**src/rtl/pc_stack.sv**
```systemverilog
// Program counter with inc/add/sub/load/call/ret operations and a small return-address stack.
// One operation per cycle (ret > call > load > sub > add > inc); sticky overflow/underflow flags.
module pc_stack #(
  parameter int          WIDTH     = 16,
  parameter int          DEPTH     = 4,
  parameter int          STEP      = 1,
  parameter int unsigned RESET_VEC = 0
) (
  input  logic                         clk_i,
  input  logic                         reset_ni,   // asynchronous, active-low
  input  logic                         inc_i,
  input  logic                         add_i,
  input  logic                         sub_i,
  input  logic                         load_i,
  input  logic                         call_i,
  input  logic                         ret_i,
  input  logic                         stall_i,
  input  logic                         clr_err_i,
  input  logic [WIDTH-1:0]             offset_i,
  input  logic [WIDTH-1:0]             target_i,
  output logic [WIDTH-1:0]             pc_o,
  output logic [$clog2(DEPTH+1)-1:0]   sp_o,
  output logic                         full_o,
  output logic                         empty_o,
  output logic                         ovf_o,
  output logic                         unf_o
);

  localparam int SPW = $clog2(DEPTH + 1);
  localparam int AW  = $clog2(DEPTH);

  logic [WIDTH-1:0] pc_q, pc_d;
  logic [SPW-1:0]   sp_q, sp_d;
  logic             ovf_q, ovf_d;
  logic             unf_q, unf_d;
  logic [WIDTH-1:0] stack_q [DEPTH];

  logic             full, empty;
  logic             do_ret, do_call;
  logic             pop_ok, push_ok;
  logic             ovf_set, unf_set;
  logic [SPW-1:0]   sp_m1;
  logic [AW-1:0]    wr_idx, rd_idx;
  logic [WIDTH-1:0] pc_plus_step;

  assign full         = (sp_q == SPW'(DEPTH));
  assign empty        = (sp_q == '0);
  assign sp_m1        = sp_q - SPW'(1);
  assign wr_idx       = sp_q[AW-1:0];
  assign rd_idx       = empty ? '0 : sp_m1[AW-1:0];
  assign pc_plus_step = pc_q + WIDTH'(STEP);

  // ret outranks call, so a simultaneous call is dropped without raising ovf.
  assign do_ret  = ret_i && !stall_i;
  assign do_call = call_i && !ret_i && !stall_i;
  assign pop_ok  = do_ret && !empty;
  assign unf_set = do_ret && empty;
  assign push_ok = do_call && !full;
  assign ovf_set = do_call && full;

  always_comb begin
    pc_d = pc_q;
    sp_d = sp_q;
    if (!stall_i) begin
      if (ret_i) begin
        if (pop_ok) begin
          pc_d = stack_q[rd_idx];
          sp_d = sp_m1;
        end
      end else if (call_i) begin
        if (push_ok) begin
          pc_d = target_i;
          sp_d = sp_q + SPW'(1);
        end
      end else if (load_i) begin
        pc_d = target_i;
      end else if (sub_i) begin
        pc_d = pc_q - offset_i;
      end else if (add_i) begin
        pc_d = pc_q + offset_i;
      end else if (inc_i) begin
        pc_d = pc_plus_step;
      end
    end
  end

  // A same-cycle set beats clr_err; stall freezes the flags entirely.
  always_comb begin
    ovf_d = ovf_q;
    unf_d = unf_q;
    if (!stall_i) begin
      ovf_d = ovf_set || (ovf_q && !clr_err_i);
      unf_d = unf_set || (unf_q && !clr_err_i);
    end
  end

  always_ff @(posedge clk_i or negedge reset_ni) begin
    if (!reset_ni) begin
      pc_q  <= WIDTH'(RESET_VEC);
      sp_q  <= '0;
      ovf_q <= 1'b0;
      unf_q <= 1'b0;
    end else begin
      pc_q  <= pc_d;
      sp_q  <= sp_d;
      ovf_q <= ovf_d;
      unf_q <= unf_d;
    end
  end

  // Stack storage carries no reset; entries above sp are don't-care.
  always_ff @(posedge clk_i) begin
    if (push_ok && reset_ni) begin
      stack_q[wr_idx] <= pc_plus_step;
    end
  end

  assign pc_o    = pc_q;
  assign sp_o    = sp_q;
  assign full_o  = full;
  assign empty_o = empty;
  assign ovf_o   = ovf_q;
  assign unf_o   = unf_q;

endmodule

```
**config.mk**
```make
export PLATFORM = ihp-sg13g2
export DESIGN_NAME = pc_stack
export DESIGN_NICKNAME = d
export VERILOG_FILES = /design/src/rtl/pc_stack.sv
export SDC_FILE = /design/constraint.sdc
export NUM_CORES = 1
export LEC_CHECK = 0
export CAP_MARGIN = 25
export CORE_UTILIZATION = 65
export DETAILED_ROUTE_END_ITERATION = 6
export DONT_BUFFER_PORTS = 1
export HOLD_SLACK_MARGIN = 0.06
export PLACE_DENSITY = 0.83
export SLEW_MARGIN = 10
export SYNTH_ARGS = -nofsm -noshare
export SYNTH_HDL_FRONTEND = slang
export SYNTH_SLANG_ARGS = --single-unit
```
**constraint.sdc**
```tcl
create_clock -name clk_i -period 2.3 [get_ports clk_i]
set_input_delay 0.46 -clock clk_i [delete_from_list [all_inputs] [get_ports clk_i]]
set_output_delay 0.46 -clock clk_i [all_outputs]
set_load 0.05 [all_outputs]
```
# Word level (Yosys, flattened, before mapping)

Memory sizes are Yosys's and may differ from the RTL's.
Cells that the tools add are included.
W data, S select, Z words.

Flip-flop bits (word level): 21
RAM bits: 64
Input bits: 42
Output and inout port bits: 23
Logic and storage cells: 52
Memories kept: 1

$add $sub $neg: 5
Equality and inequality tests: 3
Multiplexer cells: 15
Bitwise gates (word level): 1
Reductions and logical operators: 23

Memories:

| memory  | depth | bits a word | rd ports | clocked after memory_dff | wr ports | RTL line | RTL |
|---|---|---|---|---|---|---|---|
| stack_q | 4     | 16          | 1        | 0                        | 1        | 36       | `logic [WIDTH-1:0] stack_q [DEPTH];` |

Operator list:

| cell                    | number |
|---|---|
| $mux W16                | 8 |
| $add A16 B1 Y16 const B | 1 |
| $add A16 B16 Y16        | 1 |
| $sub A16 B16 Y16        | 1 |
| $mux W3                 | 4 |
| $logic_and A1 B1 Y1     | 10 |
| $reduce_and A4 Y1       | 2 |
| $reduce_bool A6 Y1      | 1 |
| $logic_not A1 Y1        | 5 |
| $reduce_bool A2 Y1      | 2 |
| $add A3 B1 Y3 const B   | 1 |
| $eq A3 B3 Y1 const B    | 1 |
| $logic_not A3 Y1        | 1 |
| $ne A3 B1 Y1 const B    | 1 |
| $sub A3 B1 Y3 const B   | 1 |
| $logic_or A1 B1 Y1      | 2 |
| $mux W1                 | 2 |
| $mux W2                 | 1 |
| $ne A2 B1 Y1 const B    | 1 |
| $not A1 Y1              | 1 |

# Longest topological paths before layout

Gate-level depths: netlist (run 1).

Depth in word-level cells: 7
Gate-level depth with buffers: 12
Gate-level depth less buffers: 10

# Worst setup path before layout (run 1)

OpenSTA, ideal clock, no wires.

Kind: input port to flip-flop
Start: in offset_i[1]
End: reg pc_q[11] (netlist: pc_o[11])
Setup time: 124 ps
Arrival time: 1859 ps
Required time: 2176 ps
Slack: 317 ps
Cell stages on the path: 11
Path buffers: 2
Path through: buf_16 -> a22oi_1 -> o21ai_1 -> a22oi_1 -> a221oi_1 -> a221oi_1 -> o21ai_1 -> buf_8 -> mux2_1 -> nor4_2 -> o21ai_1

Word-level cells in the longest chain between the ends: 6
Elaborated cells between the ends (all ways): 7
Those cells by class: add/sub: 2; mux: 5

Ends and longest elaborated chain:

| item                 | RTL line | RTL |
|---|---|---|
| start, declared      | 19       | `input logic [WIDTH-1:0] offset_i,` |
| $add A16 B16 Y16     | 80       | `pc_d = pc_q + offset_i;` |
| $mux W16             | 79       | `end else if (add_i) begin` |
| $mux W16 *           | 77       | `end else if (sub_i) begin` |
| $mux W16 *           | 75       | `end else if (load_i) begin` |
| $mux W16 *           | 70       | `end else if (call_i) begin` |
| $mux W16 *           | 65       | `if (ret_i) begin` |
| end signal, assigned | 99       | `pc_q <= WIDTH'(RESET_VEC);` |
| end signal, assigned | 104      | `pc_q <= pc_d;` |
| end, declared        | 32       | `logic [WIDTH-1:0] pc_q, pc_d;` |

Mark *: on every way between the ends. The rest lies on a longest branch, timed or not.
A chain may end at the register's enable or synchronous reset.

# Final worst setup path (run 1)

Start: reg sp_q[1] (netlist: sp_o[1])
End: out full_o

Word-level cells in the longest chain between the ends: 1

Ends and longest elaborated chain:

| item                   | RTL line | RTL |
|---|---|---|
| start, declared        | 33       | `logic [SPW-1:0] sp_q, sp_d;` |
| start signal, assigned | 105      | `sp_q <= sp_d;` |
| $eq A3 B3 Y1           | 46       | `assign full = (sp_q == SPW'(DEPTH));` |
| end, declared          | 23       | `output logic full_o,` |

No other way between the ends.

==> parameters.txt, run 1 <==
Parameter                              Value

Clock tree
  Max Buffers Root-to-Sink    2
  Total CTS buffers    17
  Number of levels in the clock H-tree    4
  TritonCTS clock tree    done
  Clock latency on the worst-skew pair    340 ps
  Number of buffers added for setup after CTS    0
  Hold-fix buffers, CTS    0
  Clock-pin transition on the worst setup and hold timing paths    40 ps
  Post-cts sizing count    0
  Sink count of the clock tree    85
  Root Buffer Master    buf_4

Timing
  Worst-Margin Slew    435.1 ps
  Tcrit/Tclk final    94.02%
  Count of final max-slew check failures    0
  Final TNS setup    0 ps
  Final hold viol count    0
  Highest Clock Rate    0.4625 GHz
  Clock period minus worst slack    2162 ps
  Slew HR    82.65%
  Pins over their fanout limit    1
  Final setup violation count    0
  Layout Skew    5.699 ps
  Worst Hold Margin    222.1 ps
  Unrepaired setup endpoints after global routing    no

Routing
  Routed wire length    25.98 mm
  Total vias in the final route    6613
  Detailed-route DRC error count    0
  Routed WL per cell    26.90 µm
  Routed wire length on Metal4    2.179 mm
  Routed length on Metal3    11.11 mm
  Antenna Violating Nets Remaining    0
  Violation count after the first detailed-routing iteration    380
  Vias per std cell    6.846
  Post-route Metal2 wirelength    12.61 mm
  TritonRoute pass-1 iters    5

Synthesis
  Post-synthesis cell type count    40
  Post-synthesis instance area    0.01179 mm²
  Flops & latches, synth    85
  Post-synth top flop    dfrbpq_1
  Mapped Cells    878
  Sequential element share of the synthesized area    35.32%
  Number of warnings reported in the yosys synthesis log    1
  Average instance area after synthesis    13.43 µm²

Die
  Placement Rows    35
  Die X    169.7 µm
  Tap cells    0
  Total die area    0.02879 mm²
  Die Y-Extent    169.7 µm
  Effective utilization at floorplan    66.31%
  I/O Pins    65
  Core area    0.01778 mm²

Critical path
  Required time worst endpoint    1840 ps
  Depth of the worst register-to-register path    10
  Reg-to-reg startpoint    pc_o[1]
  Critical path startpoint category    register
  Most common cell type on the critical path    buf_1
  Capture instance of the worst register-to-register path    pc_o[11]
  Data arrival time at the worst-slack endpoint    1700 ps
  Capturing element type of the critical path    output port
  Count of buffer and inverter cells on the critical path    4
  Crit-path slowest cell    buf_1
  Register-to-register path setup slack    180 ps
  Highest net fanout along the worst path    8
  Critical path cell sequence    buf_1 > nand2b_1 > nor2_1 > buf_1 > buf_1 > buf_1
  Delay of the slowest cell on the worst path    350 ps
  Top Family by Delay on Critical Path    buffers and inverters
  Critical path start-end classification    reg2out

Placed design
  Routability congestion estimate    0.5637
  Half-perimeter wire length after detailed placement    20.62 mm
  Port-buffer cells    0

Cells and area
  Area growth from synthesis to layout    5.356%
  Share of layout cells above drive strength 1    3.209%
  Diodes inserted    0
  Final #Nets    999

Power
  Worst vdd ir    0.006644 V
  Power Density    524.0 mW/mm²
  Clock power frac    14.4%
  Switching share of power    35.48%
  Static power due to leakage    0.3906 µW
  P_int    4199 µW
  Power spent charging and discharging nets    2310 µW
  Comb pwr share    37.8%
  Sequential share of power    47.8%

Global routing
  Maximum number of pins on one net before global-route repair    32
  Number of antenna violations at the first check in global routing    0
  First-pass GRT wire length    40.17 mm
  Sum of overflow across all layers after global routing    0
  Number of global-route vias before repair    6119
  Overall global routing resource usage    12.11%

Job
  # Max-Cap Violations    0

Run status
  Violated checks    max-fanout violations
  Run status    complete, but fails checks

Worst hold path
  Path type of the worst min-delay path    in2async
-- metal layers --
layer / part of all wire, % / track usage, % / up-vias
Metal3: 43 / 18.16 / 343
Metal2: 49 / 30.74 / 3045
Metal5: 0.31 / 0 / -
Metal4: 8.4 / 1.012 / 6
Metal1: - / - / 3219
-- cells by family (layout without fill, tap and decap cells) --
logic type             Yosys count  after routing  synth area share [%]
AND/OR/NAND/NOR                360            360                 25.86
multiplexers                    20             20                 3.094
other                            1             64               0.06156
XOR/XNOR                        35             35                 4.309
flip-flops                      85             85                 35.32
AO/OA/AOI/OAI                  268            268                 22.82
buffers and inverters          109            134                 8.542
-- worst max-delay path by stage --
stage           startpoint  slack [ps]  cells after the start        to
2_1_floorplan  offset_i[1]         320                     11  pc_o[11]
3_3_place_gp   offset_i[1]         210                     10  pc_o[13]
3_5_place_dp   offset_i[1]         120                      9  pc_o[11]
4_1_cts            sp_o[1]         140                      6    full_o
5_1_grt            sp_o[1]           3                      6    full_o
6_report           sp_o[1]         140                      6    full_o
-- flip-flops by register name, indices dropped and copies added, names as in the netlist --
| register | flops |
|---|---|
| unf_o | 1 |
| ovf_o | 1 |
| stack_q | 64 |
| pc_o | 16 |
| sp_o | 3 |
-- power groups by stage --
stage          Sequential [µW]  Clock (µW)  Combinational (µW)
2_1_floorplan             3200           0                1840
3_3_place_gp              3100           0                2330
3_5_place_dp              3130           0                2420
4_1_cts                   3110         948                2430
5_1_grt                   3160        1020                2690
6_report                  3110         937                2460
-- final cells by class --
type | instances | area [µm²]
Clock buffer | 17 | 391.9
Sequential cell | 85 | 4164
Clock inverter | 11 | 59.88
Multi-Input combinational cell | 683 | 6612
Tie cell | 64 | 464.5
Timing Repair Buffer | 72 | 542.5
Fill cell | 895 | 5360
Inverter | 34 | 186.9
-- cell usage in the layout, fill, tap and decap left out, types with 2 or more instances in the layout --
cell      netlist  routed
a221oi_1       24      24
nand2_1       127     127
a21oi_1        75      75
buf_2           5       2
and3_1          3       3
dfrbpq_1       85      85
or2_1           7       7
nor4_2          2       2
mux2_1         19      19
tiehi           1      64
nand3b_1        4       4
buf_1          53      69
nand3_1        26      26
nor2_1         70      70
o21ai_1       121     121
xnor2_1        27      27
and2_1         17      17
nor3_1         32      32
nand2b_1       23      23
xor2_1          8       8
or3_1           6       6
a21oi_2         2       2
a22oi_1        27      27
nand4_1        13      13
nor2b_1        18      18
nor4_1          5       5
buf_8           9      17
inv_1          33      44
a21o_1         19      19
-- metrics by stage --
stage          power [µW]  worst slack, ps  cell area, µm²  utilization (%)  std cells
2_1_floorplan        5036            317.0           12250                -        941
3_3_place_gp         5427            212.5           11970            67.32        938
3_5_place_dp         5546            118.1           11970            67.32        938
4_1_cts              6484            136.7           12420            69.86        966
5_1_grt              6867            2.965           12420            69.86        966
6_report             6509            137.6           12420            69.86        966
-- synthesized netlist by cell type, types with 9 or more instances --
library cell	n	area (µm²)
nand2_1	127	921.7
o21ai_1	121	1098
dfrbpq_1	85	4164
a21oi_1	75	680.4
nor2_1	70	508.0
buf_1	53	384.7
inv_1	33	179.6
nor3_1	32	290.3
a22oi_1	27	292.9
xnor2_1	27	391.9
nand3_1	26	235.9
a221oi_1	24	348.4
nand2b_1	23	208.7
a21o_1	19	241.3
mux2_1	19	344.7
nor2b_1	18	163.3
and2_1	17	154.2
nand4_1	13	141.5
buf_8	9	212.3
(Power assumes the default switching activity.)
==> run 2, diff against run 1 <==
--- a/config.mk
+++ b/config.mk
@@ -6,11 +6,13 @@
 export NUM_CORES = 1
 export LEC_CHECK = 0
 export CAP_MARGIN = 25
-export CORE_UTILIZATION = 65
+export CELL_PAD_IN_SITES_DETAIL_PLACEMENT = 1
+export CELL_PAD_IN_SITES_GLOBAL_PLACEMENT = 1
+export CORE_UTILIZATION = 50
 export DETAILED_ROUTE_END_ITERATION = 6
 export DONT_BUFFER_PORTS = 1
 export HOLD_SLACK_MARGIN = 0.06
-export PLACE_DENSITY = 0.83
+export PLACE_DENSITY_LB_ADDON = 0.1
 export SLEW_MARGIN = 10
 export SYNTH_ARGS = -nofsm -noshare
 export SYNTH_HDL_FRONTEND = slang
==> run 2 against run 1 <==
The flow still finishes with violations (max-fanout violations). Non-clock buffer count is 9 higher. Critical path depth unchanged. Setup slack got worse by 13 ps. Global-route usage is 0.84 points lower. First-iteration DRC count is 14% higher. Total power grew 11%. Fmax fell by 0.58%. Clock-buffer cell count did not move. Via count is 0.73% lower. Clock power increased by 65%. Highest routed layer unchanged.
==> parameters.txt, run 2 (synthesis gave the netlist of run 1 again) <==
Parameter                              Value

Die
  Die X    188.6 µm (+11%)
  Total die area    0.03555 mm² (+23%)
  Die Y-Extent    188.6 µm (+11%)
  Effective utilization at floorplan    50.92% (-15 points)
  I/O Pins    65 (unchanged)
  Tap cells    0 (unchanged)
  Core area    0.02315 mm² (+30%)
  Placement Rows    40 (+14%)

Critical path
  Required time worst endpoint    1840 ps (about the same)
  Critical path cell sequence    buf_1 > nand2b_1 > nor2_1 > buf_1 > buf_1 > buf_2
  Capturing element type of the critical path    output port
  Top Family by Delay on Critical Path    buffers and inverters
  Count of buffer and inverter cells on the critical path    4 (unchanged)
  Critical path startpoint category    register
  Delay of the slowest cell on the worst path    250 ps (-100 ps)
  Critical path start-end classification    reg2out
  Highest net fanout along the worst path    8 (unchanged)
  Most common cell type on the critical path    buf_1
  Data arrival time at the worst-slack endpoint    1720 ps (+20 ps)
  Crit-path slowest cell    buf_1

Clock tree
  Root Buffer Master    buf_8
  Clock latency on the worst-skew pair    300 ps (-40 ps)
  Number of levels in the clock H-tree    4 (unchanged)
  Hold-fix buffers, CTS    0 (unchanged)
  Number of buffers added for setup after CTS    0 (unchanged)
  Max Buffers Root-to-Sink    2 (unchanged)
  Post-cts sizing count    0 (unchanged)
  Total CTS buffers    17 (unchanged)
  Clock-pin transition on the worst setup and hold timing paths    30 ps (about the same)
  Sink count of the clock tree    85 (unchanged)
  TritonCTS clock tree    done

Global routing
  Overall global routing resource usage    11.27% (-0.84 points)
  Number of global-route vias before repair    6490 (+6.1%)
  Number of antenna violations at the first check in global routing    0 (unchanged)
  Sum of overflow across all layers after global routing    0 (unchanged)
  First-pass GRT wire length    46.32 mm (+15%)
  Maximum number of pins on one net before global-route repair    32 (unchanged)

Timing
  Worst-Margin Slew    537.8 ps (+102.7 ps)
  Final hold viol count    0 (unchanged)
  Tcrit/Tclk final    94.57% (+0.55 points)
  Count of final max-slew check failures    0 (unchanged)
  Clock period minus worst slack    2175 ps (+12.70 ps)
  Unrepaired setup endpoints after global routing    no
  Final TNS setup    0 ps (unchanged)
  Pins over their fanout limit    1 (unchanged)
  Slew HR    78.55% (-4.1 points)
  Layout Skew    7.103 ps (+1.404 ps)
  Final setup violation count    0 (unchanged)
  Worst Hold Margin    262.8 ps (+40.70 ps)
  Highest Clock Rate    0.4598 GHz (-0.58%)

Placed design
  Port-buffer cells    0 (unchanged)
  Routability congestion estimate    0.5319 (-5.6%)
  Half-perimeter wire length after detailed placement    23.76 mm (+15%)

Routing
  Routed wire length    29.94 mm (+15%)
  Routed WL per cell    30.71 µm (+14%)
  Violation count after the first detailed-routing iteration    433 (+14%)
  Vias per std cell    6.733 (-1.6%)
  Detailed-route DRC error count    0 (unchanged)
  Antenna Violating Nets Remaining    0 (unchanged)
  Total vias in the final route    6565 (-0.73%)
  TritonRoute pass-1 iters    5 (unchanged)

Cells and area
  Leading cell type in the layout, fill and taps excluded    nand2_1
  Diodes inserted    0 (unchanged)
  Filler cell count    1675 (+87%)
  Final #Nets    1008 (+0.90%)
  Area growth from synthesis to layout    8.988%
  Share of layout cells above drive strength 1    3.487% (+0.28 points)
  Register ranked first by flip-flop count    stack_q
  Largest register FFs    64 (unchanged)
  Highest-count cells in the layout ignoring fill and taps    nand2_1 (127), o21ai_1 (121), dfrbpq_1 (85), buf_1 (76), a21oi_1 (75)

Power
  Worst vdd ir    0.007293 V (+9.8%)
  Power Density    559.8 mW/mm² (+6.8%)
  Static power due to leakage    0.6003 µW (+54%)

Job
  # Max-Cap Violations    0 (unchanged)

Run status
  Violated checks    max-fanout violations
  Run status    complete, but fails checks

Worst hold path
  Path type of the worst min-delay path    in2async
-- run 2: final timing paths --
check | slack (ps) | to | startpoint | cells past startpoint
worst min register to register | 280 | stack_q[1][3] | stack_q[1][3] | 2
max in group asynchronous | 2010 | pc_o[9] | reset_ni | 0
worst max-delay path | 120 | full_o | sp_o[1] | 6
worst max register to register | 280 | pc_o[15] | pc_o[5] | 11
worst min-delay path | 260 | sp_o[2] | reset_ni | 0
min in group clk_i | 280 | stack_q[1][3] | stack_q[1][3] | 2
-- run 2: report_power, final --
group	internal [µW]	total, µW	switching (µW)
clock network	1050	1550	491
logic	844	2520	1680
registers	2810	3130	313
total	4710	7190	2480
-- run 2: worst register-to-register path, stage by stage (launching register included) --
cell and delay, ps:
dfrbpq_1 290, nor2_1 140, o21ai_1 140, a22oi_1 160
a221oi_1 220, a221oi_1 120, o21ai_1 180, buf_1 220
buf_1 130, a21oi_1 80, nor3_1 130, o21ai_1 80
-- run 2: area by class of cell --
class | count | area [µm²] | area share (%)
multi-input cells | 683 | 6623 | 51.54
flip-flops and latches | 85 | 4164 | 32.41
clock buffers | 17 | 749.3 | 5.832
repair buffers | 81 | 602.4 | 4.688
tie cells | 64 | 464.5 | 3.615
inverters | 34 | 186.9 | 1.454
clock inverters | 11 | 59.88 | 0.4660
-- run 2: layer usage --
metal | GRT usage, % | wire, µm | vias up
Metal5 | 0 | 2 | -
Metal4 | 0.02512 | 1287 | 2
Metal3 | 16.68 | 12610 | 225
Metal2 | 29.91 | 16040 | 3090
Metal1 | - | - | 3248
-- run 2: metrics by stage --
stage | setup slack, ps | util, % | instances | area (µm²) | power [µW]
6_report | 124.9 | 55.50 | 975 | 12850 | 7194
5_1_grt | 18.89 | 55.50 | 975 | 12850 | 7572
4_1_cts | 62.98 | 55.45 | 975 | 12840 | 7200
3_5_place_dp | 152.0 | 51.95 | 947 | 12030 | 5623
3_3_place_gp | 229.3 | 51.95 | 947 | 12030 | 5502
2_1_floorplan | 317.0 | - | 941 | 12250 | 5036
==> run 3, diff against run 2 <==
--- a/config.mk
+++ b/config.mk
@@ -8,6 +8,7 @@
 export CAP_MARGIN = 25
 export CELL_PAD_IN_SITES_DETAIL_PLACEMENT = 1
 export CELL_PAD_IN_SITES_GLOBAL_PLACEMENT = 1
+export CORE_ASPECT_RATIO = 1.1
 export CORE_UTILIZATION = 50
 export DETAILED_ROUTE_END_ITERATION = 6
 export DONT_BUFFER_PORTS = 1
==> constraint.sdc (replaced) <==
create_clock -name clk_i -period 2.3 [get_ports clk_i]
set_input_delay 0.115 -clock clk_i [delete_from_list [all_inputs] [get_ports clk_i]]
set_output_delay 0.115 -clock clk_i [all_outputs]
set_load 0.05 [all_outputs]
==> run 3 against run 2 <==
Fmax grew 4.0%. Setup slack improved by 84 ps. Highest routed layer unchanged. The flow still finishes with violations (max-fanout violations). Sequential power about the same. Largest power group unchanged.
==> parameters.txt, run 3 (synthesis gave the netlist of run 1 again) <==
Parameter                              Value

Run status
  Run status    complete, but fails checks
  Violated checks    max-fanout violations

Cells and area
  Share of layout cells above drive strength 1    3.354% (-0.13 points)
  Final standard cell utilization of the core    56.11% (+0.61 points)
  Area growth from synthesis to layout    10.25%
  Diodes inserted    0 (unchanged)
  Final #Nets    1017 (+0.89%)
  Leading cell type in the layout, fill and taps excluded    nand2_1
  Largest register FFs    64 (unchanged)
  Summed area of non-filler cells in the final layout    0.01300 mm² (+1.2%)
  Register ranked first by flip-flop count    stack_q
  Highest-count cells in the layout ignoring fill and taps    nand2_1 (127), o21ai_1 (121), dfrbpq_1 (85), buf_1 (76), a21oi_1 (75)

Placed design
  Half-perimeter wire length after detailed placement    23.20 mm (-2.3%)
  Routability congestion estimate    0.4667 (-12%)
  Port-buffer cells    0 (unchanged)
  Total placed instance area    0.01195 mm² (-0.66%)

Timing
  Clock period minus worst slack    2091 ps (-83.93 ps)
  Slew HR    78.46% (-0.094 points)
  Final setup violation count    0 (unchanged)
  Highest Clock Rate    0.4782 GHz (+4.0%)
  Tcrit/Tclk final    90.92% (-3.6 points)
  Pins over their fanout limit    1 (unchanged)
  Layout Skew    7.482 ps (+0.3790 ps)
  Final hold viol count    0 (unchanged)
  Worst Hold Margin    66.88 ps (-195.9 ps)
  Worst-Margin Slew    540.1 ps (+2.345 ps)
  Count of final max-slew check failures    0 (unchanged)

Die
  I/O Pins    65 (unchanged)
  Effective utilization at floorplan    50.89% (about the same)
  Core area    0.02317 mm² (about the same)
  Placement Rows    42 (+5.0%)
  Die X    181.4 µm (-3.8%)
  Tap cells    0 (unchanged)
  Die Y-Extent    196.1 µm (+4.0%)
  Total die area    0.03557 mm² (about the same)

Power
  Worst vdd ir    0.006305 V (-14%)
  Static power due to leakage    0.5988 µW (-0.24%)
  Final Total Pwr    7232 µW (+0.53%)
  Power Density    556.4 mW/mm² (-0.62%)

Critical path
  Register-to-register path setup slack    210 ps (-70 ps)
  Reg-to-reg startpoint    pc_o[1]
  Critical path startpoint category    register
  Capturing element type of the critical path    register
  Data arrival time at the worst-slack endpoint    2270 ps (+550 ps)
  Depth of the worst register-to-register path    11 (unchanged)
  Required time worst endpoint    2480 ps (+640 ps)
  Highest net fanout along the worst path    6 (-2)
  Critical path start-end classification    reg2reg
  Capture instance of the worst register-to-register path    pc_o[13]

Global routing
  Number of antenna violations at the first check in global routing    0 (unchanged)
  Sum of overflow across all layers after global routing    0 (unchanged)
  First-pass GRT wire length    46.69 mm (+0.79%)
  Number of global-route vias before repair    6596 (+1.6%)
  Maximum number of pins on one net before global-route repair    29 (-9.4%)
  Overall global routing resource usage    11.39% (+0.13 points)

Worst hold path
  Worst Hold Path Cells    2
  Min-Delay Startpoint    ret_i
  Capture endpoint of the worst hold path    pc_o[6]
  Path type of the worst min-delay path    in2reg

Clock tree
  Total CTS buffers    17 (unchanged)
  Number of levels in the clock H-tree    4 (unchanged)
  Clock-pin transition on the worst setup and hold timing paths    30 ps (about the same)
  Clock latency on the worst-skew pair    300 ps (about the same)
  Sink count of the clock tree    85 (unchanged)
  Root Buffer Master    buf_8
  TritonCTS clock tree    done
  Max Buffers Root-to-Sink    2 (unchanged)

Job
  # Max-Cap Violations    0 (unchanged)

Routing
  TritonRoute pass-1 iters    5 (unchanged)
  Total vias in the final route    6709 (+2.2%)
  Routed WL per cell    31.07 µm (+1.2%)
  Antenna Violating Nets Remaining    0 (unchanged)
  Detailed-route DRC error count    0 (unchanged)
  Routed wire length    30.58 mm (+2.1%)
  Violation count after the first detailed-routing iteration    398 (-8.1%)
  Vias per std cell    6.818 (+1.3%)
run 3: metrics by stage:
stage               setup TNS [ps]  std cells  setup slack (ps)
floorplan                        0        941             326.6
global placement                 0        937             232.3
detailed placement               0        937             141.7
CTS                              0        975             101.9
global route                -65.02        984            -25.80
finish                           0        984             208.9
run 3: layout make-up:
cell class | count | area (µm²)
repair buffers | 90 | 751.2
tie cells | 64 | 464.5
fillers | 1649 | 10170
flip-flops and latches | 85 | 4164
clock inverters | 11 | 59.88
clock buffers | 17 | 749.3
multi-input cells | 683 | 6623
inverters | 34 | 186.9
run 3: repair_timing:
action / CTS / global route
resized for setup: 0 / 1
hold endpoints to repair: 37 / 0
endpoints found under the setup margin: 0 / 5
setup buffers: 0 / 4
hold buffers: 10 / 0
run 3: layer usage:
layer | vias up | wire length (µm) | global-route usage [%]
Metal5 | - | 12 | 0
Metal3 | 236 | 12680 | 16.44
Metal2 | 3214 | 16290 | 30.47
Metal4 | 2 | 1597 | 0.3542
Metal1 | 3257 | - | -
run 3: worst max-delay path by stage:
stage                        from  endpoint  slack [ps]
final                     pc_o[1]  pc_o[13]         210
after global routing      pc_o[1]  pc_o[11]         -30
after CTS                 pc_o[1]  pc_o[13]         100
after detailed placement  pc_o[1]  pc_o[13]         140
after global placement    pc_o[1]  pc_o[14]         230
after floorplan           sp_o[2]  pc_o[13]         330
run 3: where the power goes:
part           internal (µW)  total (µW)  switching, µW
clock network           1050        1550            497
logic                    863        2570           1710
registers               2810        3110            293
run 3: worst max-delay path: stages (launching register included):
cell,delay (ps)
dfrbpq_1,240
a22oi_1,110
o21ai_1,170
a22oi_1,160
a221oi_1,310
a221oi_1,180
o21ai_1,150
buf_2,140
buf_1,170
a21o_1,140
nand3_1,70
a21o_1,130
